**src/rtl/plru_replacer.sv**
```systemverilog
// rtl/plru_replacer.sv - tree pseudo-LRU victim selection for a set-associative cache
// Per-set PLRU trees, a reset sweep, one-cycle lookup and a one-deep access pipeline with forwarding.
module plru_replacer #(
  parameter int NUM_OF_WAYS = 4,
  parameter int NUM_OF_SETS = 64
) (
  input  logic                           clk,
  input  logic                           rst_n,
  output logic                           ready_o,
  input  logic                           lookup_valid_i,
  input  logic [$clog2(NUM_OF_SETS)-1:0] lookup_set_i,
  output logic                           victim_valid_o,
  output logic [$clog2(NUM_OF_WAYS)-1:0] victim_way_o,
  input  logic                           access_valid_i,
  input  logic [$clog2(NUM_OF_SETS)-1:0] access_set_i,
  input  logic [$clog2(NUM_OF_WAYS)-1:0] access_way_i
);

  localparam int WW = $clog2(NUM_OF_WAYS);
  localparam int SW = $clog2(NUM_OF_SETS);

  typedef logic [NUM_OF_WAYS-1:0] tree_t;
  typedef enum logic {INIT, READY} state_t;

  state_t          state_q, state_d;
  logic [SW-1:0]   init_cnt_q;
  tree_t           tree_mem [NUM_OF_SETS];
  logic            s1_valid_q;
  logic [SW-1:0]   s1_set_q;
  logic [WW-1:0]   s1_way_q;
  tree_t           s1_new;
  tree_t           lookup_tree;
  logic            lookup_fire;
  logic            access_fire;

  // Node index grows one bit per layer: appending the node's bit selects the child.
  function automatic logic [WW-1:0] find_victim(input tree_t t);
    logic [WW:0] node;
    node = (WW+1)'(1);
    for (int k = 0; k < WW; k++) begin
      node = {node[WW-1:0], t[node[WW-1:0]]};
    end
    return node[WW-1:0];
  endfunction

  function automatic tree_t touch(input tree_t t, input logic [WW-1:0] way);
    tree_t         r;
    logic [WW:0]   node;
    logic [WW-1:0] wsh;
    r = t;
    for (int k = 0; k < WW; k++) begin
      node = {1'b1, way} >> (WW - k);
      wsh  = way << k;
      r[node[WW-1:0]] = ~wsh[WW-1];
    end
    return r;
  endfunction

  assign ready_o     = (state_q == READY);
  assign lookup_fire = lookup_valid_i && ready_o;
  assign access_fire = access_valid_i && ready_o;

  // The stage-1 result is both the write data and the forwarded tree for a same-set lookup.
  assign s1_new      = touch(tree_mem[s1_set_q], s1_way_q);
  assign lookup_tree = (s1_valid_q && (s1_set_q == lookup_set_i)) ? s1_new : tree_mem[lookup_set_i];

  always_comb begin
    state_d = state_q;
    case (state_q)
      INIT:    if (init_cnt_q == SW'(NUM_OF_SETS - 1)) state_d = READY;
      READY:   state_d = READY;
      default: state_d = INIT;
    endcase
  end

  always_ff @(posedge clk) begin
    if (!rst_n) begin
      state_q        <= INIT;
      init_cnt_q     <= '0;
      s1_valid_q     <= 1'b0;
      victim_valid_o <= 1'b0;
      victim_way_o   <= '0;
    end else begin
      state_q        <= state_d;
      if (state_q == INIT) init_cnt_q <= init_cnt_q + SW'(1);
      s1_valid_q     <= access_fire;
      victim_valid_o <= lookup_fire;
      if (lookup_fire) victim_way_o <= find_victim(lookup_tree);
    end
  end

  always_ff @(posedge clk) begin
    if (access_fire) begin
      s1_set_q <= access_set_i;
      s1_way_q <= access_way_i;
    end
  end

  always_ff @(posedge clk) begin
    if (state_q == INIT) begin
      tree_mem[init_cnt_q] <= '0;
    end else if (rst_n && s1_valid_q) begin
      tree_mem[s1_set_q] <= s1_new;
    end
  end

endmodule

```
**config.mk**
```make
export PLATFORM = asap7
export DESIGN_NAME = plru_replacer
export DESIGN_NICKNAME = d
export VERILOG_FILES = /design/src/rtl/plru_replacer.sv
export SDC_FILE = /design/constraint.sdc
export NUM_CORES = 1
export LEC_CHECK = 0
export BUFFER_PORTS_ARGS = -buffer_cell BUFx4_ASAP7_75t_R
export CAP_MARGIN = 5
export CORE_UTILIZATION = 43
export CORNER = TC
export DETAILED_ROUTE_END_ITERATION = 8
export GPL_TIMING_DRIVEN = 0
export SLEW_MARGIN = 0
export SYNTH_ARGS = -nofsm -noshare
export SYNTH_HDL_FRONTEND = slang
export SYNTH_SLANG_ARGS = --single-unit
```
**constraint.sdc**
```tcl
# times in ps, capacitances in fF
create_clock -name clk -period 1030 [get_ports clk]
set_clock_uncertainty 20 [all_clocks]
set_input_delay 154.5 -clock clk [delete_from_list [all_inputs] [get_ports clk]]
set_output_delay 154.5 -clock clk [all_outputs]
set_load 0.5 [all_outputs]
```
Word level (Yosys, flattened, before mapping):

Memory sizes are Yosys's and may differ from the RTL's. A register that Yosys moved wholly into a read port is not among the register bits.
Index checks and enable logic that the tools add are counted.

* register bits: 19
* bits in writable memories: 256
* bits of input ports: 18
* output and inout port bits: 4
* memories kept: 1

Memory list
* tree_mem: depth 64, width 4, rd ports 2, clocked after memory_dff 1, write ports 1, RTL line 27 `tree_t tree_mem [NUM_OF_SETS];`

* $add $sub $neg: 1
* magnitude comparators: 3
* equal/unequal tests: 2
* muxes and demuxes: 16
* bitwise logic cells: 3
* reductions and logical operators: 6

Operators with widths (number)
* 2-to-1 mux 6 bit: 2
* 2-to-1 mux 1 bit: 9
* 2-to-1 mux 4 bit: 2
* adder 6 x 1 -> 6 bit (second input constant): 1
* == test 6 bit: 1
* == test 6 bit (second input constant): 1
* < comparator 2 x 3 -> 1 bit (second input constant): 2
* logical AND 1 bit: 5
* bitwise mux 4 bit: 1
* OR reduction 4 bit: 1
* NOT 1 bit: 3
* >= comparator 2 x 1 -> 1 bit (second input constant): 1
* case mux 1 bit (2 select lines): 1
* demux 1 bit (select 1 bit): 1

Logic depth before layout (Yosys ltp):

Gate-level depths: netlist of run 1.

* word-level depth: 8
* depth in mapped cells: 13
* gate-level depth less buffers: 8

Worst setup path before layout of run 1:

Ideal clock, no wire load.

* path type: in2reg
* start point: in lookup_set_i[0]
* end point: reg victim_way_o[0]
* arrival: 455.0 ps
* required time: 1004.5 ps
* slack: 549.5 ps
* stages: 10
* buffers on the path: 4
* cells stage by stage: BUFx2 > BUFx2 > BUFx2 > BUFx2 > OA211x2 > OR4x1 > OAI22x1 > NOR3x1 > OR5x1 > AND4x1

* word-level cells in the longest chain between the ends: 5
* elaborated cells on any way between the ends: 6
* classes of those cells: eq/ne (1); mux (3); reduce/logical (1); memory (1)

Ends and longest elaborated chain
* start, declared: RTL line 11 `input logic [$clog2(NUM_OF_SETS)-1:0] lookup_set_i,`
* parallel branches: the longest is 2 deep, another holds memory read (64 x 4 bit)
* 2-to-1 mux 4 bit *: RTL line 65 `assign lookup_tree = (s1_valid_q && (s1_set_q == lookup_set_i)) ? s1_new : tree_mem[lookup_set_i];`
* 2-to-1 mux 1 bit (implied by the code) * (2 in a row): RTL line 41 `node = {node[WW-1:0], t[node[WW-1:0]]};`
* end signal, assigned: RTL line 88 `if (lookup_fire) victim_way_o <= find_victim(lookup_tree);`
* end, declared: RTL line 13 `output logic [$clog2(NUM_OF_WAYS)-1:0] victim_way_o,`

Mark *: on every way between the ends. The select of a mux whose other input is x is not followed.
A chain may end at the register's enable or synchronous reset.

==> run summary, run 1 <==
For this design, the CTS-stage hold fixing added 0 buffers. The critical path is of the register to register type. The final number of max-transition violations came to 0. The sequential cells in the finished layout cover a total of 63.3 um2.

The sum of overflow across all layers after global routing came out at 0. The end of the worst register-to-register path is tree_mem[54][2]. Summing the areas of all fa, ha and maj instances in the mapped netlist gives 0% of the synthesized area. The kind of path behind the tightest hold check is register to register.

The netlist area before placement is 171 um2. The H-tree depth reported by CTS came out at 1. The last weighted congestion value of the routability-driven placer came out at 0.650. The post-route fraction of the period consumed by the critical path is a little under half.

The via count of the first global-routing pass was approximately 11,000. The finished layout holds between 1,500 and 2,000 standard cells, fillers aside. The post-CTS resize count came out at 0. The nature of the critical path startpoint is a register. The total setup violations reported at the end of the flow is 0. In the final design database the tool counted 1,466 nets. The count of pins on the block boundary is 22. The final wirelength is 5.43 mm. The clock passes through at most 3 buffers.

The power after layout is 0.575 mW. The number of max-cap violations came out at 0. The count of filler cells inserted in the layout is 2,051.

Sequential cells were found to cover 37.0% of the synthesized design area. The area added between synthesis and finish came out at 7.36%. After detailed routing, the number of vias per cell comes to around 8.5. The library cell used most frequently in the layout, excluding fill and tap cells, is NAND2x1_ASAP7_75t_R. Counting every net in the synthesized netlist gives 1,417.

The most frequent cell on the critical path is OA21x2_ASAP7_75t_R. The number of cells on the worst reg-to-reg path is 11. The total area inside the core boundary comes to roughly 390 um2.

The post-synthesis share of cell area spent on xor and xnor gates is 0.657%. The cell total after placement is 1,565. The static power due to leakage came out at roughly 180 nW. The most used flip-flop cell after synthesis is DFFHQNx1_ASAP7_75t_R. The TritonCTS buffer count is 27. Synthesis inferred 217 register bits. The maximum vdd ir drop came out at 920 uV. The area share of and/or/nand/nor cells after synthesis came out at 28.0%. The final critical delay including setup and external delays came out at roughly 500 ps. The combinational family with the most area after synthesis is simple AND/OR/NAND/NOR gates. The average routed wire per standard cell came out at 3.37 um. The fraction of registers with async set or reset after synthesis came out at 0%. The floorplan step set the die width to 21.9 um. The largest stage delay on the critical path came out at 72 ps. For this run, the number of Yosys warnings is 1.

The startpoint identified for the worst hold timing path is tree_mem[10][1]. Of all nets on the critical path, the largest fanout is 10. The number of buffers added on ports is 20.

The initial utilization of the core area, before any placement, comes to 43.6%. The clock transition at the registers of the reported paths is 15 ps. The number of vias after detailed routing came out at around 14,000. At the end of the flow the core is filled with cells to 46.8%. The floorplan row count is 73. At the worst endpoint, the required time is approximately 1100 ps. In this run the post-CTS setup repair buffer count came out at 0. TritonCTS built the clock tree. The detailed router's first-iteration violation count is between 300 and 400. For hold timing, the worst endpoint is tree_mem[10][1]. The DRC violation count after routing came out at 0. In this run the tightest slew margin relative to its limit is 64.2%. Clock tree synthesis selected as its root buffer the cell BUFx4_ASAP7_75t_R. The hold path depth came out at 2. The final number of hold-violating endpoints is 0. The critical path capture point type is a register. The final-layout worst hold slack is about 46 ps. The wire length of the first global-routing pass is 7.55 mm. The area taken by multi-input logic gates came out at about 95 um2. The half-perimeter wire length after detailed placement came out at 3.79 mm. In the layout the commonest cells are NAND2x1_ASAP7_75t_R, DFFHQNx1_ASAP7_75t_R, AO21x1_ASAP7_75t_R, NOR2x1_ASAP7_75t_R, OA211x2_ASAP7_75t_R.

The number of buffer and inverter stages on the critical path is 4. Once detail routing completed, the nets flagged for antenna violations numbered 0. The setup check on the worst reg-to-reg path leaves a slack of 538 ps. The number of clock sinks came out at 217.

The transition time at the pin with the least slew margin came out at around 110 ps. The critical path goes through INVx1 > NOR2x1 > BUFx2 > OA211x2 > OR5x1 > AND5x1 > OA21x2 > OA21x2 > BUFx3 > BUFx2 > OA21x2. The average cell area after synthesis came out at 0.122 um2. The maximum frequency from static timing analysis came out at 2.03 GHz. Among cell families on the critical path, the largest total delay comes from buffers and inverters. The number of detailed-route iterations in the first pass is 4. The ratio of cells with drive above 1 in the final layout came out at between 30% and 40%. The total inserted antenna cells is 0. Across all setup checks in the final design, the least slack found is 538 ps. The placed instances occupy a cell area of 177 um2. The maximum number of pins on one net before global-route repair is 13.

At the later pin of the worst-skew pair, clock insertion delay measures 103 ps. The area of all placed cells without fillers came out at about 180 um2. The worst slack after detailed placement is 477 ps. The worst endpoint data arrival time is 564 ps.

The power per cell area came out at roughly 3100 nW/um2. From bottom edge to top edge, the die measures between 20 and 25 um. The overall fraction of global-route tracks in use came out at 13.2%. The unique cell type count in the Yosys netlist came out at 32. The final total negative setup slack came out at 0 ps. The master of the slowest instance on the critical path is DFFHQNx1_ASAP7_75t_R. The fraction of the mapped netlist area in compound gates is 27.1%. The die area is slightly below 500 um2. The cell count after synthesis is 1,399. Setup repair after global routing left no endpoint under its margin. The run finished with clean final reports.
==> final cells by class <==
class / count / share of cell area [%]
well taps: 146 / 2.32
plain buffers: 101 / 4.52
inverters: 93 / 2.22
multi-input cells: 988 / 51.9
clock buffers: 42 / 3.34
repair buffers: 20 / 1.11
clock inverters: 2 / 0.0795
flip-flops and latches: 217 / 34.5
==> worst max path at each step <==
stage | from | to | slack (ps) | cells past startpoint
final | register | tree_mem[54][2] | 538 | 11
after global routing | register | tree_mem[53][2] | 540 | 11
after CTS | register | tree_mem[54][2] | 556 | 11
after detailed placement | lookup_set_i[0] | victim_way_o[0] | 477 | 10
after global placement | lookup_set_i[0] | victim_way_o[0] | 476 | 10
after floorplan | lookup_set_i[0] | victim_way_o[0] | 550 | 10
==> kinds of logic after synthesis <==
family	count (synthesis)
and+or+nand+nor	535
AOI/OAI and AO/OA	446
DFF	217
buffers and inverters	194
xor gates and xnor gates	7
==> cells in the mapped netlist (all sizes together) (4+ instances only) <==
cell type  number  area, um2
OAI22           4      0.583
NOR2          129       11.3
AOI211          5      0.875
DFFHQN        217       63.3
OR4            34       3.47
BUF           101       8.30
AND4            8      0.816
AO222           4      0.700
OA211         107       12.5
OR5             5      0.583
AO21          179       15.7
AND3           28       2.45
AO32           10       1.17
XOR2            7       1.12
AND2           45       3.94
AND5            4      0.467
INV            93       4.07
AO33            4      0.583
OR3            15       1.31
OAI21          17       1.98
OR2            29       2.54
AOI21           6      0.700
NAND2         236       20.6
OA21          106       10.8
==> worst reg2reg max path, stage by stage, from the launching register on <==
cell	delay (ps)
DFFHQNx1_ASAP7_75t_R	72
INVx1_ASAP7_75t_R	31
NOR2x1_ASAP7_75t_R	36
BUFx2_ASAP7_75t_R	49
OA211x2_ASAP7_75t_R	47
OR5x1_ASAP7_75t_R	45
AND5x1_ASAP7_75t_R	27
OA21x2_ASAP7_75t_R	27
OA21x2_ASAP7_75t_R	25
BUFx3_ASAP7_75t_R	28
BUFx2_ASAP7_75t_R	45
OA21x2_ASAP7_75t_R	33
==> report_power, final <==
group | switching (mW) | total [mW] | internal [mW]
registers | 0.0108 | 0.276 | 0.266
clock network | 0.0936 | 0.202 | 0.108
logic | 0.0514 | 0.0965 | 0.0450
==> sequential cells by signal, summed over array words and instances (netlist names), named ones only <==
name            count
tree_mem          192
init_cnt_q          6
s1_set_q            6
s1_way_q            2
victim_way_o        2
ready_o             1
s1_valid_q          1
victim_valid_o      1
==> layer usage <==
layer	global-route usage [%]	up-vias	wire, um	part of all wire, %
M1	-	4881	-	-
M2	31.0	7528	2070	38
M3	27.0	1083	2570	47
M4	3.33	134	605	11
M5	2.89	2	176	3.2
M6	0	0	2	0.037
M7	0	-	0	0
No activity file was read; power rests on OpenSTA's default activity.
==> inputs of run 2 (changes only) <==
==> constraint.sdc (replaced) <==
# times in ps, capacitances in fF
create_clock -name clk -period 440 [get_ports clk]
set_clock_uncertainty 20 [all_clocks]
set_input_delay 66 -clock clk [delete_from_list [all_inputs] [get_ports clk]]
set_output_delay 66 -clock clk [all_outputs]
set_load 0.5 [all_outputs]
==> run summary, run 2 (synthesized netlist as in run 1, its figures left out) <==
The number of vias after detailed routing was 13,789 (was 13,628). The placed cell area is 177 um2 (unchanged). The maximum vdd ir drop came out at 2430 uV (was 920 uV).

The number of buffers on the longest clock path came out at 3 (unchanged). The hold path depth came out at 4 (was 2). The logic gate share of total power came out at 17.8% (was 16.8%). The number of nets with antenna violations after detailed routing came to 0 (unchanged).

The core outline area is 392 um2 (unchanged). The sum of overflow across all layers after global routing is 0 (unchanged). The total setup violations reported at the end of the flow is 20 (was 0). The overall fraction of global-route tracks in use came out at 13.3% (was 13.2%). The last weighted congestion value of the routability-driven placer came to 0.650 (unchanged). The ratio of cells with drive above 1 in the final layout is 34.3% (was 32.0%). The tightest slew margin relative to the limit came to 62.9% (was 64.2%). The detailed router's first-iteration violation count is 362 (was 370). The die area came out at 481 um2 (unchanged). The maximum frequency from static timing analysis came out at 2.26 GHz (was 2.03 GHz).

The final-layout worst hold slack is 6.58 ps (was 45.8 ps). The count of pins on the block boundary was 22 (unchanged). The utilization after layout is 48.4% (was 46.8%). The checks that failed: negative setup slack. The average routed wire per standard cell came out at 3.33 um (was 3.37 um). The cell at the root of the clock tree is BUFx4_ASAP7_75t_R (unchanged).

The CTS tree is done (unchanged). The DRC violation count after routing is 0 (unchanged). Highest-count cells in the layout ignoring fill and taps: NAND2x1_ASAP7_75t_R, DFFHQNx1_ASAP7_75t_R, AO21x1_ASAP7_75t_R, NOR2x1_ASAP7_75t_R, OA211x2_ASAP7_75t_R (unchanged). The final critical delay including setup and external delays came out at 442 ps (was 492 ps).

The die boundary height came out at 21.9 um (unchanged). The worst endpoint required time came out at 513 ps (was 1103 ps). The maximum fanout along the worst path came out at 10 (unchanged).

The number of detailed-route iterations in the first pass came out at 4 (unchanged). The fraction of power spent switching nets is 27.1% (about the same). The maximum number of pins on one net before global-route repair came out at 13 (unchanged). The starting density of the core was 43.6% (unchanged). The power per cell area is 7190 nW/um2 (was 3130 nW/um2). The post-route fraction of the period consumed by the critical path came out at 101% (was 47.7%). The power share of the sequential group is 47.5% (was 48.1%). The fraction of power consumed by the clock network is 34.6% (was 35.1%).

The half-perimeter wire length after detailed placement came to 3.79 mm (unchanged). The transition time at the pin with the least slew margin came out at 119 ps (was 115 ps). The floorplan row count is 73 (unchanged). The most frequent standard cell in the layout excluding fill and tap cells is NAND2x1_ASAP7_75t_R (unchanged). The clock latency reported for the late side of the worst-skew pair came out at 103 ps (about the same). The clock transition at the registers of the reported paths is 16 ps (was 15 ps). The final wirelength came out at 5.49 mm (was 5.43 mm). The nature of the critical path startpoint is a register (unchanged).

The number of buffer and inverter stages on the critical path came out at 3 (was 4). The via count of the first global-routing pass came out at 11,605 (was 11,499). The die boundary width came out at 21.9 um (unchanged).

The final number of hold-violating endpoints came out at 0 (unchanged). The area of all placed cells without fillers came out at 189 um2 (was 183 um2). The master of the slowest instance on the critical path was DFFHQNx2_ASAP7_75t_R (was DFFHQNx1_ASAP7_75t_R). The critical path capture point type was a register (unchanged). The area added between synthesis and finish came out at 10.9% (was 7.36%). The number of clock sinks is 217 (unchanged). The H-tree depth reported by CTS is 1 (unchanged). The total inserted antenna cells is 0 (unchanged). The kind of path behind the tightest hold check is input pin to register (was register to register). The detailed-route vias per instance is 8.37 (was 8.47).

The count of filler cells inserted in the layout is 2,051 (unchanged). The number of cells on the worst reg-to-reg path was 10 (was 11). The number of buffers added on ports came out at 20 (unchanged). The net count reported at finish is 1,505 (was 1,466). Crit path cell chain: AND2x4 > BUFx12f > OA211x2 > OR4x1 > OA211x2 > AO221x1 > OA211x2 > BUFx12f > BUFx12f > OA21x2 (was INVx1 > NOR2x1 > BUFx2 > OA211x2 > OR5x1 > AND5x1 > OA21x2 > OA21x2 > BUFx3 > BUFx2 > OA21x2). The kind of critical path is register to register (unchanged). The static power due to leakage is 189 nW (was 177 nW). The worst endpoint data arrival time is 516 ps (was 564 ps). Setup repair after global routing missed its margin: yes (was no). Regs by FF count: tree_mem: 192 flops, init_cnt_q: 6 flops, s1_set_q: 6 flops (unchanged). The final number of max-transition violations is 0 (unchanged).

The number of max-cap violations is 0 (unchanged). The count of cell instances traversed by the critical path came out at 10 (was 11). The switching component of the power was 0.369 mW (was 0.156 mW). The cell-internal power is 0.994 mW (was 0.419 mW).

The post-route worst setup slack is -2.21 ps (was 538 ps). The register with the most flip-flops is tree_mem (unchanged). The wire length of the first global-routing pass came out at 7.58 mm (was 7.55 mm). The largest stage delay on the critical path was 79 ps (was 72 ps).

The number of flip-flops under the largest register name is 192 (unchanged). The TritonCTS buffer count is 27 (unchanged). The kind of cell adding the most delay to the critical path is compound AO/OA/AOI/OAI gates (was buffers and inverters). Outcome: complete, but fails checks (was finished clean).
run 2: per-stage QoR:
step           TNS (ps)  power, mW  worst slack [ps]  cells
6_report          -20.4       1.36             -2.21   1648
5_1_grt           -2.51       1.39            -0.882   1648
4_1_cts               0       1.35             0.284   1637
3_5_place_dp      -2456      0.884             -27.4   1565
3_3_place_gp      -2564      0.884             -28.5   1565
2_1_floorplan         0      0.837              44.0   1399
run 2: final timing paths:
kind	startpoint	endpoint	slack (ps)
max reg2reg	register	tree_mem[54][3]	-2
max	register	tree_mem[54][3]	-2
min reg2reg	tree_mem[10][1]	tree_mem[10][1]	46
min	lookup_valid_i	victim_valid_o	7
run 2: per-layer routing:
layer	global-route usage, %	vias up	routed length, um
M2	30.9	7621	2080
M1	-	4959	-
M7	0	-	0
M3	27.1	1066	2640
M6	0	0	0
M5	2.92	0	169
M4	3.57	143	611
run 2: what timing repair did:
action | CTS | global route
setup endpoints to repair | 120 | 124
hold buffers | 24 | 0
setup buffers | 3 | 6
pin swaps | 2 | 9
endpoints found under the hold margin | 23 | 0
gates cloned | 1 | 6
resized for setup | 27 | 54
run 2: cell type report:
class,count,area (um2),share of cell area [%]
clock inverters,2,0.146,0.0770
plain buffers,100,10.4,5.49
well taps,146,4.26,2.25
flip-flops and latches,217,63.3,33.4
repair buffers,60,5.64,2.98
clock buffers,42,6.12,3.23
multi-input cells,988,95.4,50.4
inverters,93,4.10,2.16
run 2: power groups by stage:
stage,Clock [mW],Sequential (mW),Combinational [mW]
2_1_floorplan,0,0.660,0.177
3_3_place_gp,0,0.665,0.219
3_5_place_dp,0,0.665,0.219
4_1_cts,0.473,0.647,0.228
5_1_grt,0.492,0.648,0.247
6_report,0.472,0.648,0.243
run 2: worst register-to-register path: cells and delay by family (launching register included):
family | cells | stage delay, ps
and+or+nand+nor | 2 | 83
DFF | 1 | 79
buffers and inverters | 3 | 74
AOI/OAI and AO/OA | 5 | 179
==> inputs of run 3 (changes only) <==
--- a/config.mk
+++ b/config.mk
@@ -7,10 +7,14 @@
 export LEC_CHECK = 0
 export BUFFER_PORTS_ARGS = -buffer_cell BUFx4_ASAP7_75t_R
 export CAP_MARGIN = 5
-export CORE_UTILIZATION = 43
+export CELL_PAD_IN_SITES_DETAIL_PLACEMENT = 0
+export CELL_PAD_IN_SITES_GLOBAL_PLACEMENT = 1
+export CORE_UTILIZATION = 45
 export CORNER = TC
 export DETAILED_ROUTE_END_ITERATION = 8
 export GPL_TIMING_DRIVEN = 0
+export MAX_ROUTING_LAYER = M5
+export PLACE_DENSITY_LB_ADDON = 0.1
 export SLEW_MARGIN = 0
 export SYNTH_ARGS = -nofsm -noshare
 export SYNTH_HDL_FRONTEND = slang
==> run summary, run 3 (synthesized netlist as in run 1, its figures left out) <==
Outcome: finished clean (was complete, but fails checks). The static power due to leakage came to 186 nW (was 189 nW). The power per cell area was 7380 nW/um2 (was 7190 nW/um2). The die area came out at 461 um2 (was 481 um2). The final number of hold-violating endpoints is 0 (unchanged). The core outline area is 373 um2 (was 392 um2). The number of detailed-route iterations in the first pass came out at 4 (unchanged). The detailed router's first-iteration violation count came out at 339 (was 362). The most frequent standard cell in the layout excluding fill and tap cells is NAND2x1_ASAP7_75t_R (unchanged). The area added between synthesis and finish came to 10.4% (was 10.9%). The number of cells on the worst reg-to-reg path came out at 10 (unchanged). The net count reported at finish came out at 1,502 (was 1,505).

The total setup violations reported at the end of the flow was 0 (was 20). The hold path depth came to 4 (unchanged). Regs by FF count: tree_mem: 192 flops, init_cnt_q: 6 flops, s1_set_q: 6 flops (unchanged).

The wire length of the first global-routing pass is 7.71 mm (was 7.58 mm). The number of nets with antenna violations after detailed routing is 0 (unchanged). The die boundary height came out at 21.5 um (was 21.9 um).

The beginning of the worst hold path is access_way_i[1] (was lookup_valid_i). The count of pins on the block boundary is 22 (unchanged). The nature of the critical path startpoint is a register (unchanged). The number of buffers on the longest clock path is 3 (unchanged).

The post-route fraction of the period consumed by the critical path is 99.4% (was 101%). The die boundary width is 21.5 um (was 21.9 um). The floorplan row count came out at 71 (was 73). The sum of overflow across all layers after global routing came out at 0 (unchanged). Setup repair after global routing missed its margin: no (was yes). The number of clock sinks came out at 217 (unchanged). The average routed wire per standard cell is 3.41 um (was 3.33 um). The maximum number of pins on one net before global-route repair came out at 13 (unchanged). The final wirelength is 5.62 mm (was 5.49 mm). The number of vias after detailed routing came out at 13,834 (was 13,789). The half-perimeter wire length after detailed placement came to 3.92 mm (was 3.79 mm).

The capture endpoint of the worst hold path is s1_way_q[1] (was victim_valid_o). The ratio of cells with drive above 1 in the final layout was 34.6% (was 34.3%). The area taken by multi-input logic gates is 95.6 um2 (was 95.4 um2). The worst endpoint required time came out at 514 ps (was 513 ps). The starting density of the core came out at 45.8% (was 43.6%). The H-tree depth reported by CTS came out at 1 (unchanged). The transition time at the pin with the least slew margin is 108 ps (was 119 ps). The TritonCTS buffer count came to 27 (unchanged).

The number of flip-flops under the largest register name is 192 (unchanged). The cell at the root of the clock tree is BUFx4_ASAP7_75t_R (unchanged). The number of buffers added on ports is 20 (unchanged).

The area occupied by registers came out at 63.3 um2 (about the same). The register with the most flip-flops is tree_mem (unchanged). The final number of max-transition violations came out at 0 (unchanged). The detailed-route vias per instance is 8.40 (was 8.37). The number of max-cap violations is 0 (unchanged). The via count of the first global-routing pass is 11,545 (was 11,605). The clock transition at the registers of the reported paths is 17 ps (was 16 ps).

The DRC violation count after routing is 0 (unchanged). The CTS tree is done (unchanged). The maximum vdd ir drop was 2030 uV (was 2430 uV).

The final critical delay including setup and external delays is 437 ps (was 442 ps). The maximum fanout along the worst path is 10 (unchanged). Highest-count cells in the layout ignoring fill and taps: NAND2x1_ASAP7_75t_R, DFFHQNx1_ASAP7_75t_R, AO21x1_ASAP7_75t_R, NOR2x1_ASAP7_75t_R (was NAND2x1_ASAP7_75t_R, DFFHQNx1_ASAP7_75t_R, AO21x1_ASAP7_75t_R, NOR2x1_ASAP7_75t_R, OA211x2_ASAP7_75t_R). The critical path capture point type is a register (unchanged). The power after layout came to 1.39 mW (was 1.36 mW). The worst endpoint data arrival time is 511 ps (was 516 ps). The internal reg-to-reg setup slack is 3 ps (was -2 ps). The tightest slew margin relative to the limit is 66.4% (was 62.9%). The end of the worst register-to-register path is tree_mem[52][3] (was tree_mem[54][3]). The kind of critical path is register to register (unchanged). The overall fraction of global-route tracks in use came out at 18.6% (was 13.3%). The maximum frequency from static timing analysis came to 2.29 GHz (was 2.26 GHz).

The kind of path behind the tightest hold check is input pin to register (unchanged). The last weighted congestion value of the routability-driven placer is 0.701 (was 0.650). The clock latency reported for the late side of the worst-skew pair came out at 103 ps (about the same). The final total negative setup slack came out at 0 ps (was -20.4 ps). The total inserted antenna cells is 0 (unchanged). The count of filler cells inserted in the layout is 2,009 (was 2,051).
run 3: cell types whose count changed in the layout (fill, tap and decap cells not counted), sizes merged:
cell  previous run  this run
OA21           106       107
INV             95        96
run 3: per-stage QoR:
stage / util [%] / worst slack (ps) / hold WS [ps] / cells / instance area [um2]
3_3_place_gp: 47.5 / -34.8 / 44.6 / 1561 / 177
2_1_floorplan: - / 44.0 / 43.0 / 1399 / 171
3_5_place_dp: 47.5 / -30.3 / 44.3 / 1561 / 177
4_1_cts: 50.0 / -1.08 / 1.34 / 1635 / 186
6_report: 50.6 / 2.77 / 6.04 / 1646 / 189
5_1_grt: 50.6 / 0.183 / 0.0969 / 1646 / 189
run 3: worst max-delay path by stage:
stage | from | end | slack [ps]
floorplan | register | tree_mem[40][3] | 44
CTS | register | tree_mem[43][2] | -1
global placement | register | tree_mem[12][2] | -35
global route | register | tree_mem[54][3] | 0.2
detailed placement | register | tree_mem[54][2] | -30
finish | register | tree_mem[52][3] | 3
run 3: layer usage:
| metal | up-vias | part of all wire, % | global-route usage, % | routed length (um) |
|---|---|---|---|---|
| M5 | 0 | 2.8 | 2.49 | 156 |
| M7 | - | 0 | - | 0 |
| M1 | 4960 | - | - | - |
| M6 | 0 | 0 | - | 0 |
| M3 | 995 | 48 | 29.1 | 2680 |
| M2 | 7743 | 40 | 34.6 | 2250 |
| M4 | 136 | 9.5 | 2.92 | 531 |
run 3: report_power, final:
group	internal (mW)	switching, mW
sequential	0.622	0.0258
clock	0.281	0.224
combinational	0.114	0.125
run 3: timing repair:
| item | in CTS | in global routing |
|---|---|---|
| setup endpoints to repair | 120 | 131 |
| endpoints found under the hold margin | 18 | 2 |
| setup buffers | 2 | 6 |
| pin swaps | 0 | 3 |
| hold buffers | 23 | 2 |
| resized for setup | 23 | 40 |
| gates cloned | 0 | 4 |
run 3: area by class of cell:
type | count | area share [%]
clock buffer | 46 | 3.57
multi-input combinational | 989 | 50.7
tap | 142 | 2.20
sequential | 217 | 33.6
buffer | 100 | 5.07
inverter | 93 | 2.17
clock inverter | 3 | 0.116
timing repair buffer | 56 | 2.61
run 3: worst max-delay path: stages, from the launching register on:
cell                  delay (ps)
DFFHQNx2_ASAP7_75t_R          75
NOR2x2_ASAP7_75t_R            26
BUFx4f_ASAP7_75t_R            32
OA211x2_ASAP7_75t_R           40
OR4x1_ASAP7_75t_R             42
OA211x2_ASAP7_75t_R           37
AO221x1_ASAP7_75t_R           30
OA211x2_ASAP7_75t_R           42
BUFx12f_ASAP7_75t_R           25
BUFx6f_ASAP7_75t_R            25
OA21x2_ASAP7_75t_R            27
